File: src/rtl/uart_pkg.sv
`default_nettype none
// ============================================================================
// Module : uart_pkg
// Shared UART frame states, parity modes and data-length limits (RX and TX).
// Rev    : 1.0
// ============================================================================
package uart_pkg;

  typedef enum logic [2:0] {
    ST_IDLE   = 3'd0,
    ST_START  = 3'd1,
    ST_DATA   = 3'd2,
    ST_PARITY = 3'd3,
    ST_STOP   = 3'd4,
    ST_BREAK  = 3'd5
  } uart_state_t;

  localparam logic c_PAR_EVEN = 1'b0;
  localparam logic c_PAR_ODD  = 1'b1;

  localparam logic [3:0] c_NBITS_MIN = 4'd5;
  localparam logic [3:0] c_NBITS_MAX = 4'd9;

  function automatic logic [3:0] clamp_nbits(input logic [3:0] nbits, input logic [3:0] nmax);
    if (nbits < c_NBITS_MIN) return c_NBITS_MIN;
    if (nbits > nmax)        return nmax;
    return nbits;
  endfunction

endpackage
`default_nettype wire

File: src/rtl/uart_rx_param_if.sv
`default_nettype none
// ============================================================================
// Module : uart_rx_param_if
// Received-word handshake between the UART receiver and its consumer.
// Rev    : 1.0
// ============================================================================
interface uart_rx_param_if #(
  parameter int DATA_W = 8
);
  logic [DATA_W-1:0] RxData;
  logic              RxValid;
  logic              RxReady;
  logic              ParityErr;
  logic              FrameErr;
  logic              Overrun;

  modport master (
    output RxData, RxValid, ParityErr, FrameErr, Overrun,
    input  RxReady
  );

  modport slave (
    input  RxData, RxValid, ParityErr, FrameErr, Overrun,
    output RxReady
  );
endinterface
`default_nettype wire

File: src/rtl/uart_rx_sampler.sv
`default_nettype none
// ============================================================================
// Module : uart_rx_sampler
// Rx synchroniser, oversample tick counter and 3-sample mid-bit majority vote.
// Rev    : 1.0
// ============================================================================
module uart_rx_sampler #(
  parameter int OVS         = 16,
  parameter int SYNC_STAGES = 2
) (
  input  wire  Clk,
  input  wire  Rst_n,
  input  wire  Tick,
  input  wire  Rx,
  input  wire  cnt_clr,
  input  wire  cnt_run,
  output logic rx_s,
  output logic start_edge,
  output logic bit_valid,
  output logic bit_value,
  output logic bit_end
);
  localparam int CW = $clog2(OVS);
  localparam logic [CW-1:0] c_MID_LO = CW'(OVS/2 - 1);
  localparam logic [CW-1:0] c_MID    = CW'(OVS/2);
  localparam logic [CW-1:0] c_MID_HI = CW'(OVS/2 + 1);
  localparam logic [CW-1:0] c_LAST   = CW'(OVS - 1);

  logic [SYNC_STAGES-1:0] r_sync;
  logic [CW-1:0]          r_cnt;
  logic                   r_v0;
  logic                   r_v1;
  logic                   w_tick_run;

  always_ff @(posedge Clk or posedge Rst_n) begin
    if (Rst_n) begin
      r_sync <= '1;
    end else begin
      r_sync[0] <= Rx;
      for (int i = 1; i < SYNC_STAGES; i++) r_sync[i] <= r_sync[i-1];
    end
  end

  always_ff @(posedge Clk or posedge Rst_n) begin
    if (Rst_n) begin
      r_cnt <= '0;
      r_v0  <= 1'b1;
      r_v1  <= 1'b1;
    end else if (cnt_clr) begin
      r_cnt <= '0;
    end else if (w_tick_run) begin
      r_cnt <= (r_cnt == c_LAST) ? '0 : r_cnt + CW'(1);
      if (r_cnt == c_MID_LO) r_v0 <= rx_s;
      if (r_cnt == c_MID)    r_v1 <= rx_s;
    end
  end

  assign rx_s       = r_sync[SYNC_STAGES-1];
  assign w_tick_run = Tick & cnt_run;
  assign start_edge = Tick & ~rx_s;
  assign bit_valid  = w_tick_run & (r_cnt == c_MID_HI);
  assign bit_end    = w_tick_run & (r_cnt == c_LAST);
  // Third vote is the live sample taken on the decision tick itself.
  assign bit_value  = (r_v0 & r_v1) | (r_v0 & rx_s) | (r_v1 & rx_s);

endmodule
`default_nettype wire

File: src/rtl/uart_rx_param.sv
`default_nettype none
// ============================================================================
// Module : uart_rx_param
// Runtime-configurable UART receiver with valid/ready output and error flags.
// Rev    : 1.0
// ============================================================================
module uart_rx_param
  import uart_pkg::*;
#(
  parameter int DATA_W      = 8,
  parameter int OVS         = 16,
  parameter int SYNC_STAGES = 2
) (
  input  wire        Clk,
  input  wire        Rst_n,
  input  wire        Tick,
  input  wire        RxEn,
  input  wire        Rx,
  input  wire  [3:0] NBits,
  input  wire        ParityEn,
  input  wire        ParityOdd,
  input  wire        TwoStop,
  uart_rx_param_if.master rx_if
);
  localparam logic [3:0] c_NMAX = (DATA_W > int'(c_NBITS_MAX)) ? c_NBITS_MAX : 4'(DATA_W);

  uart_state_t       r_state, w_next;
  logic [3:0]        r_nbits, r_bit_cnt;
  logic              r_par_en, r_par_odd, r_two_stop, r_stop_idx;
  logic              r_perr_p, r_ferr_p;
  logic [DATA_W-1:0] r_shift, r_data;
  logic              r_valid, r_perr, r_ferr, r_ovr, r_rxen_d;

  logic w_rx_s, w_start_edge, w_bit_valid, w_bit_value, w_bit_end, w_cnt_run;
  logic w_frame_start, w_sample_data, w_sample_par, w_sample_stop, w_frame_done;
  logic w_ferr_now, w_par_exp, w_accept;

  uart_rx_sampler #(.OVS(OVS), .SYNC_STAGES(SYNC_STAGES)) u_sampler (
    .Clk       (Clk),
    .Rst_n     (Rst_n),
    .Tick      (Tick),
    .Rx        (Rx),
    .cnt_clr   (w_frame_start),
    .cnt_run   (w_cnt_run),
    .rx_s      (w_rx_s),
    .start_edge(w_start_edge),
    .bit_valid (w_bit_valid),
    .bit_value (w_bit_value),
    .bit_end   (w_bit_end)
  );

  assign w_cnt_run  = RxEn && (r_state inside {ST_START, ST_DATA, ST_PARITY, ST_STOP});
  assign w_ferr_now = r_ferr_p | ~w_bit_value;
  assign w_par_exp  = (^r_shift) ^ (r_par_odd == c_PAR_ODD);
  assign w_accept   = r_valid & rx_if.RxReady;

  always_ff @(posedge Clk or posedge Rst_n) begin
    if (Rst_n) r_state <= ST_IDLE;
    else       r_state <= w_next;
  end

  always_comb begin
    w_next        = r_state;
    w_frame_start = 1'b0;
    w_sample_data = 1'b0;
    w_sample_par  = 1'b0;
    w_sample_stop = 1'b0;
    w_frame_done  = 1'b0;
    if (!RxEn) begin
      w_next = ST_IDLE;
    end else begin
      case (r_state)
        ST_IDLE: if (w_start_edge) begin
          w_next        = ST_START;
          w_frame_start = 1'b1;
        end
        ST_START: begin
          if (w_bit_valid && w_bit_value) w_next = ST_IDLE;
          else if (w_bit_end)             w_next = ST_DATA;
        end
        ST_DATA: begin
          w_sample_data = w_bit_valid;
          if (w_bit_end && r_bit_cnt == r_nbits) w_next = r_par_en ? ST_PARITY : ST_STOP;
        end
        ST_PARITY: begin
          w_sample_par = w_bit_valid;
          if (w_bit_end) w_next = ST_STOP;
        end
        ST_STOP: if (w_bit_valid) begin
          w_sample_stop = 1'b1;
          // Frame completes on the decision tick of the final stop bit.
          if (r_stop_idx == r_two_stop) begin
            w_frame_done = 1'b1;
            w_next       = (w_ferr_now && !w_rx_s) ? ST_BREAK : ST_IDLE;
          end
        end
        ST_BREAK: if (Tick && w_rx_s) w_next = ST_IDLE;
        default:  w_next = ST_IDLE;
      endcase
    end
  end

  always_ff @(posedge Clk or posedge Rst_n) begin
    if (Rst_n) begin
      r_nbits    <= c_NBITS_MIN;
      r_par_en   <= 1'b0;
      r_par_odd  <= c_PAR_EVEN;
      r_two_stop <= 1'b0;
      r_shift    <= '0;
      r_bit_cnt  <= '0;
      r_stop_idx <= 1'b0;
      r_perr_p   <= 1'b0;
      r_ferr_p   <= 1'b0;
    end else begin
      if (w_frame_start) begin
        r_nbits    <= clamp_nbits(NBits, c_NMAX);
        r_par_en   <= ParityEn;
        r_par_odd  <= ParityOdd ? c_PAR_ODD : c_PAR_EVEN;
        r_two_stop <= TwoStop;
        r_shift    <= '0;
        r_bit_cnt  <= '0;
        r_stop_idx <= 1'b0;
        r_perr_p   <= 1'b0;
        r_ferr_p   <= 1'b0;
      end
      if (w_sample_data) begin
        for (int i = 0; i < DATA_W; i++)
          if (r_bit_cnt == 4'(i)) r_shift[i] <= w_bit_value;
        r_bit_cnt <= r_bit_cnt + 4'd1;
      end
      if (w_sample_par)  r_perr_p <= (w_bit_value != w_par_exp);
      if (w_sample_stop) r_ferr_p <= w_ferr_now;
      if (r_state == ST_STOP && w_bit_end) r_stop_idx <= 1'b1;
    end
  end

  always_ff @(posedge Clk or posedge Rst_n) begin
    if (Rst_n) begin
      r_data   <= '0;
      r_valid  <= 1'b0;
      r_perr   <= 1'b0;
      r_ferr   <= 1'b0;
      r_ovr    <= 1'b0;
      r_rxen_d <= 1'b0;
    end else begin
      r_rxen_d <= RxEn;
      if (w_frame_done) begin
        if (!r_valid || w_accept) begin
          r_data  <= r_shift;
          r_perr  <= r_perr_p;
          r_ferr  <= w_ferr_now;
          r_valid <= 1'b1;
        end else begin
          r_ovr <= 1'b1;
        end
      end else if (w_accept) begin
        r_valid <= 1'b0;
      end
      if (r_rxen_d && !RxEn) r_ovr <= 1'b0;
    end
  end

  assign rx_if.RxData    = r_data;
  assign rx_if.RxValid   = r_valid;
  assign rx_if.ParityErr = r_perr;
  assign rx_if.FrameErr  = r_ferr;
  assign rx_if.Overrun   = r_ovr;

endmodule
`default_nettype wire

File: src/flat_wrapper.sv
// flat-port wrapper written by rule: the top's interface ports become plain ports
module uart_rx_param_flat import uart_pkg::*;
#(
  parameter int DATA_W      = 8,
  parameter int OVS         = 16,
  parameter int SYNC_STAGES = 2
)
  (Clk, Rst_n, Tick, RxEn, Rx, NBits, ParityEn, ParityOdd, TwoStop, rx_if_RxData, rx_if_RxValid, rx_if_ParityErr, rx_if_FrameErr, rx_if_Overrun, rx_if_RxReady);
  uart_rx_param_if #(.DATA_W(DATA_W)) rx_if_i ();
  input  wire Clk;
  input  wire Rst_n;
  input  wire Tick;
  input  wire RxEn;
  input  wire Rx;
  input  wire  [3:0] NBits;
  input  wire ParityEn;
  input  wire ParityOdd;
  input  wire TwoStop;
  output wire logic [$bits(rx_if_i.RxData)-1:0] rx_if_RxData;
  output wire logic [$bits(rx_if_i.RxValid)-1:0] rx_if_RxValid;
  output wire logic [$bits(rx_if_i.ParityErr)-1:0] rx_if_ParityErr;
  output wire logic [$bits(rx_if_i.FrameErr)-1:0] rx_if_FrameErr;
  output wire logic [$bits(rx_if_i.Overrun)-1:0] rx_if_Overrun;
  input wire logic [$bits(rx_if_i.RxReady)-1:0] rx_if_RxReady;
  assign rx_if_RxData = rx_if_i.RxData;
  assign rx_if_RxValid = rx_if_i.RxValid;
  assign rx_if_ParityErr = rx_if_i.ParityErr;
  assign rx_if_FrameErr = rx_if_i.FrameErr;
  assign rx_if_Overrun = rx_if_i.Overrun;
  assign rx_if_i.RxReady = rx_if_RxReady;
  uart_rx_param #(.DATA_W(DATA_W), .OVS(OVS), .SYNC_STAGES(SYNC_STAGES)) u_core (.Clk(Clk), .Rst_n(Rst_n), .Tick(Tick), .RxEn(RxEn), .Rx(Rx), .NBits(NBits), .ParityEn(ParityEn), .ParityOdd(ParityOdd), .TwoStop(TwoStop), .rx_if(rx_if_i));
endmodule
File: config.mk
export PLATFORM = asap7
export DESIGN_NAME = uart_rx_param_flat
export DESIGN_NICKNAME = d
export VERILOG_FILES = /design/src/rtl/uart_pkg.sv /design/src/rtl/uart_rx_param_if.sv /design/src/rtl/uart_rx_sampler.sv /design/src/rtl/uart_rx_param.sv /design/src/flat_wrapper.sv
export SDC_FILE = /design/constraint.sdc
export NUM_CORES = 1
export LEC_CHECK = 0
export ABC_AREA = 1
export BUFFER_PORTS_ARGS = -buffer_cell BUFx4_ASAP7_75t_R
export CAP_MARGIN = 20
export CELL_PAD_IN_SITES_DETAIL_PLACEMENT = 2
export CELL_PAD_IN_SITES_GLOBAL_PLACEMENT = 2
export CORE_MARGIN = 1
export CORE_UTILIZATION = 41
export CORNER = BC
export DETAILED_ROUTE_END_ITERATION = 10
export PLACE_DENSITY = 0.87
export SYNTH_ARGS = -nofsm -noshare
export SYNTH_HDL_FRONTEND = slang
export SYNTH_HIERARCHICAL = 1
export SYNTH_MINIMUM_KEEP_SIZE = 0
export SYNTH_SLANG_ARGS = --single-unit
File: constraint.sdc
# times in ps, capacitances in fF
create_clock -name Clk -period 310 [get_ports Clk]
set_input_delay 46.5 -clock Clk [delete_from_list [all_inputs] [get_ports Clk]]
set_output_delay 46.5 -clock Clk [all_outputs]
set_load 2 [all_outputs]
Word-level counts from Yosys, hierarchy flattened:

Cells that the tools add are included.

* register bits: 46
* input port bits: 13
* output and inout bits: 12
* logic and storage cells: 156

* $add $sub $neg: 2
* magnitude comparators: 2
* equality and inequality tests: 28
* mux-type cells: 61
* bitwise gates (word level): 15
* reduce and logical (&&, ||, !) cells: 28

Operators by type and width (number)
* $mux 1: 38
* $mux 4: 9
* $mux 3: 11
* $eq 4x3->1 const B: 5
* $pmux 3 s6: 1
* $mux 8: 2
* $reduce_bool 2->1: 7
* $eq 4x4->1 const B: 3
* $ne 3x2->1 const B: 3
* $ne 3x3->1 const B: 3
* $add 4x1->4 const B: 2
* $and 1x1->1: 8
* $eq 4x2->1 const B: 2
* $reduce_xor 8->1: 1
* $logic_and 1x1->1: 7
* $reduce_and 7->1: 1
* $eq 3x2->1 const B: 2
* $eq 3x3->1 const B: 2
* $reduce_and 2->1: 3
* $reduce_and 3->1: 2
* $eq 4x1->1 const B: 1
* $eq 4x4->1: 1
* $gt 4x4->1 const B: 1
* $logic_not 4->1: 1
* 13 further kinds: 20

Longest topological paths before layout:

* depth after elaboration: 11
* depth in mapped cells: 14
* gate-level depth less buffers: 13

Cells and area by module:

The synthesis kept the hierarchy.

By module, submodules not included
* uart_rx_param: instances 1, cells each 240, area each 34.657 sq um
* uart_rx_sampler: instances 1, cells each 53, area each 7.436 sq um

Worst setup path before layout:

No wires, ideal clock.

* path kind: input to register
* start: in RxEn
* end: reg u_core.r_ferr (netlist: u_core/rx_if.FrameErr)
* library setup time: 14.7 ps
* arrival time: 273.2 ps
* setup slack: 22.1 ps
* cell stages on the path: 12
* cells stage by stage: BUFx4f INVx1 AO21x1 NOR2x1 NAND2x2 INVx1 AND3x1 NAND2x2 OR4x1 NOR2x1 BUFx2 OA21x2

* word-level cells in the longest chain between the ends: 7

Ends and longest elaborated chain
* start, declared: RTL line flat_wrapper.sv:13 `input wire RxEn;`
* $logic_and 1x1->1: RTL line uart_rx_param.sv:52 `assign w_cnt_run = RxEn && (r_state inside {ST_START, ST_DATA, ST_PARITY, ST_STOP});`
* net u_core.w_cnt_run: RTL line uart_rx_param.sv:34 `logic w_rx_s, w_start_edge, w_bit_valid, w_bit_value, w_bit_end, w_cnt_run;`
* $and 1x1->1: RTL line uart_rx_sampler.sv:59 `assign w_tick_run = Tick & cnt_run;`
* $and 1x1->1: RTL line uart_rx_sampler.sv:61 `assign bit_valid = w_tick_run & (r_cnt == c_MID_HI);`
* net u_core.w_bit_valid: RTL line uart_rx_param.sv:34
* $mux 1: RTL line uart_rx_param.sv:89 `ST_STOP: if (w_bit_valid) begin`
* $mux 1: RTL line uart_rx_param.sv:72 `case (r_state)`
* $mux 1: RTL line uart_rx_param.sv:69 `if (!RxEn) begin`
* $reduce_and 2->1 (no source line)
* end signal, assigned: RTL line uart_rx_param.sv:151 `r_ferr <= w_ferr_now;`
* end, declared: RTL line uart_rx_param.sv:32 `logic r_valid, r_perr, r_ferr, r_ovr, r_rxen_d;`

The timed path passes the listed nets, and every way through them passes these cells.
A chain may end at the register's enable or synchronous reset.

Final worst setup path:

* start: reg u_core.r_state[2]
* end: reg u_core.r_data[0] (netlist: u_core/rx_if.RxData[0])

* word-level cells in the longest chain between the ends: 9

Ends and longest elaborated chain
* start, declared: RTL line uart_rx_param.sv:27 `uart_state_t r_state, w_next;`
* start signal, assigned: RTL line uart_rx_param.sv:59 `else r_state <= w_next;`
* $eq 3x1->1, or another cell as far along: RTL line uart_rx_param.sv:52
* $reduce_bool 4->1 (*): RTL line uart_rx_param.sv:52
* $logic_and 1x1->1 (*): RTL line uart_rx_param.sv:52
* net u_core.w_cnt_run: RTL line uart_rx_param.sv:34
* $and 1x1->1 (*): RTL line uart_rx_sampler.sv:59
* $and 1x1->1 (*): RTL line uart_rx_sampler.sv:61
* net u_core.w_bit_valid: RTL line uart_rx_param.sv:34
* $mux 1 (*): RTL line uart_rx_param.sv:89
* $mux 1 (*): RTL line uart_rx_param.sv:72
* $mux 1 (*): RTL line uart_rx_param.sv:69
* $reduce_and 2->1 (no source line) (*)
* end signal, assigned: RTL line uart_rx_param.sv:149 `r_data <= r_shift;`
* end, declared: RTL line uart_rx_param.sv:31 `logic [DATA_W-1:0] r_shift, r_data;`

Mark *: on every way through the listed nets, which the timed path passes. The rest lies on a longest branch.

==> flow_metrics.py <==
metrics = {
    "global_routing": {
        "m4_usage_pct": 1.77,
        "grt-ovfl-total": 0,
        "gr-max-usage-layer": "M2",
        "grtUsagem2_pct": 15.3,
        "grt_pass1_vias": 2716,
        "grtUsagem3_pct": 13.6,
        "grt_max_degree": 22,
        "grt_pass1_wl_um": 1270,
        "gr-usage-all-layers_pct": 6.55,
    },
    "layout": {
        "nNetsFinal": 380,
        "final_layout_size_suffix_gt1_share_pct": 30.2,
        "final_cell_mix": "INVx1 (46), DFFASRHQNx1 (46), TIEHIx1 (46), NOR2x1 (27), NAND2x1 (26)",
        "regArea_um2": 17.4,
        "antenna_cells": 0,
        "area_delta_synth_final_pct": 16.1,
        "fillers": 662,
        "stdcell_area_um2": 48.9,
        "multi_input_area_um2": 21.0,
    },
    "pwr": {
        "combinationalPowerShare_pct": 47.2,
        "share_seq_of_total_power_pct": 33.9,
        "p_sw_mw": 0.291,
        "p_clk_share_pct": 18.9,
        "swShare_pct": 43.1,
        "cellLeakagePower_nw": 25.2,
        "power_density_nw_per_um2": 13800,
        "p_int_mw": 0.385,
        "ir_worst_vdd_mv": 4.21,
        "total_power_mw": 0.676,
    },
    "min_path": {
        "min_from": "Rx",
        "min_path_cells": 1,
        "hold_end": "u_core/u_sampler/r_sync[0]",
        "min_path_type": "primary input to flip-flop",
    },
    "sta": {
        "fmax_ghz": 3.34,
        "worst_pin_slew_ps": 127,
        "setup_viol": 0,
        "hold_viol": 0,
        "holdWs_ps": 4.93,
        "maxSlewViolCount": 0,
        "post-route-period-util_pct": 96.7,
        "max-slew-margin-rel_pct": 60.3,
        "layout_min_cycle_time_ps": 300,
        "rsz0062_at_grt": "false",
        "final.setup_skew_ps": 3.92,
        "tns_ps": 0,
    },
    "clock_tree": {
        "clk_pin_slew_ps": 32,
        "cts_root_buf": "BUFx2",
        "cts_buffer_depth": 2,
        "post-cts-setup-buffer-count": 0,
        "clk_latency_ps": 42,
        "tritoncts": "done",
        "htreeDepth": 2,
        "ctsResizeCount": 0,
        "ctsHoldBuffers": 0,
        "cts_sinks": 46,
        "cts_buffers": 5,
    },
    "drt": {
        "dr.pass1.iters": 2,
        "via_per_inst": 5.95,
        "num_vias": 2632,
        "ant_nets": 0,
        "drt-total-wl_um": 758,
        "routedWlPerCell_um": 1.71,
        "drc_errors": 0,
        "drt_iter0_markers": 62,
    },
    "place": {
        "io_buffers": 24,
        "placed_area_um2": 48.1,
        "hpwl_um": 606,
        "gp_congestion": 0.542,
    },
    "job": {
        "cap_violations": 0,
    },
    "critical_path": {
        "regToRegStartpoint": "u_core/r_state[2]",
        "crit_path_max_incr_delay_ps": 70,
        "path_buf_inv": 3,
        "arrival_ps": 330,
        "cp-end-kind": "flip-flop",
        "rrSetupSlack_ps": 10,
        "cpMaxStageDelayCell": "DFFASRHQNx1",
        "r2r-end": "u_core/rx_if.RxData[0]",
        "crit_family": "simple AND/OR/NAND/NOR gates",
        "critPathRequiredTime_ps": 340,
        "r2r.worst_path.cells": 11,
        "worstPathCellList": "INVx6 -> NOR2x2 -> NOR2x1 -> NAND2x2 -> INVx1 -> AND3x1 -> NAND2x2 -> OR4x1 -> NOR2x1 -> BUFx3 -> OA21x2",
        "critPathKind": "flip-flop to flip-flop",
        "startpoint_type": "flip-flop",
        "crit_path_max_fanout": 20,
    },
    "logic_synthesis": {
        "yosysWarnings": 34,
        "avgSynthCellArea_um2": 0.144,
        "synth_area_um2": 42.1,
        "yosys.cell_types.count": 39,
        "synth_seq_area_share_pct": 41.4,
        "syn_inst": 293,
        "ys_ff_latch": 46,
    },
    "die": {
        "rows": 37,
        "start_util_pct": 41.7,
        "fp.dieH_um": 12.1,
        "die_area_um2": 147,
        "die_w_um": 12.1,
        "io_pins": 25,
        "coreArea_um2": 101,
    },
    "run_status": {
        "status": "finished clean",
    },
}
==> worst register-to-register path, stage delays in order (launching register included) <==
cell and delay, ps:
DFFASRHQNx1 70, INVx6 18, NOR2x2 17, NOR2x1 14
NAND2x2 8, INVx1 9, AND3x1 32, NAND2x2 18
OR4x1 38, NOR2x1 11, BUFx3 28, OA21x2 26
==> registers in the layout, indices dropped and copies added (netlist names), 2 cells and up <==
| register | cells |
|---|---|
| u_core/r_bit_cnt | 4 |
| u_core/r_nbits | 4 |
| u_core/r_shift | 8 |
| u_core/r_state | 3 |
| u_core/rx_if.RxData | 8 |
| u_core/u_sampler/r_cnt | 4 |
| u_core/u_sampler/r_sync | 2 |
==> cells by family (layout without fill, tap and decap cells) <==
group                      count (synthesis)  after routing  synth area share [%]
other                                      2             46                 0.208
buffers and inverters                     60             91                  8.52
AOI/OAI and AO/OA                         56             56                  15.7
and+or+nand+nor                          114            114                  28.5
xor gates and xnor gates                  14             14                  5.33
DFF                                       46             46                  41.4
adders and majority gates                  1              1                 0.312
==> area by class of cell <==
class / count / area share [%]
Clock buffer: 6 / 1.22
Clock inverter: 2 / 0.358
Inverter: 53 / 5.22
Multi-Input combinational cell: 185 / 42.9
Sequential cell: 46 / 35.7
Tap cell: 74 / 4.41
Tie cell: 46 / 4.12
Timing Repair Buffer: 30 / 6.08
==> worst max path at each step <==
| stage | to | cells past startpoint | startpoint | slack (ps) |
|---|---|---|---|---|
| after floorplan | u_core/rx_if.FrameErr | 12 | RxEn | 22 |
| after CTS | u_core/rx_if.RxData[0] | 11 | u_core/r_state[2] | 13 |
| final | u_core/rx_if.RxData[0] | 11 | u_core/r_state[2] | 10 |
| after detailed placement | u_core/rx_if.RxData[2] | 12 | RxEn | 16 |
| after global placement | u_core/rx_if.RxData[2] | 12 | RxEn | 22 |
| after global routing | u_core/rx_if.RxData[0] | 11 | u_core/r_state[2] | 4 |
==> per-layer routing <==
metal / wire length [um] / vias up / share of wire [%]
M1: - / 1035 / -
M2: 320 / 1500 / 42
M3: 387 / 87 / 51
M4: 39 / 10 / 5.1
M5: 11 / 0 / 1.5
M6: 0 / 0 / 0
M7: 0 / - / 0
==> per-stage QoR <==
step	cells	setup slack, ps	utilization, %
after global routing	442	3.93	48.5
after detailed placement	434	16.3	47.7
final	442	10.3	48.5
after global placement	434	21.7	47.7
after floorplan	337	22.1	-
after CTS	442	13.3	48.5
==> power by group through the flow <==
| stage | Combinational (mW) | Clock, mW | Sequential (mW) |
|---|---|---|---|
| after global routing | 0.335 | 0.135 | 0.232 |
| after detailed placement | 0.320 | 0 | 0.235 |
| after CTS | 0.322 | 0.130 | 0.230 |
| after global placement | 0.315 | 0 | 0.234 |
| final | 0.319 | 0.128 | 0.229 |
| after floorplan | 0.292 | 0 | 0.232 |
==> synthesized netlist by cell type, drive strengths merged <==
master | count | area [um^2]
OA21 | 12 | 1.22
AO22 | 5 | 0.656
OAI21 | 9 | 1.05
AND2 | 13 | 1.14
AO21 | 10 | 0.948
MAJ | 1 | 0.131
OAI22 | 8 | 1.17
OR5 | 1 | 0.117
TIEHI | 2 | 0.0875
NAND2 | 35 | 3.59
XOR2 | 10 | 1.60
AOI21 | 9 | 1.05
NOR3 | 2 | 0.321
AND3 | 9 | 0.816
AND4 | 1 | 0.102
INV | 53 | 2.55
XNOR2 | 4 | 0.642
OR3 | 1 | 0.0875
AOI211 | 1 | 0.175
DFFASRHQN | 46 | 17.4
NAND3 | 8 | 1.41
OA211 | 1 | 0.117
OR4 | 10 | 1.02
BUF | 7 | 1.04
AO31 | 1 | 0.233
NOR2 | 34 | 3.38
No activity file was read; power rests on OpenSTA's default activity.
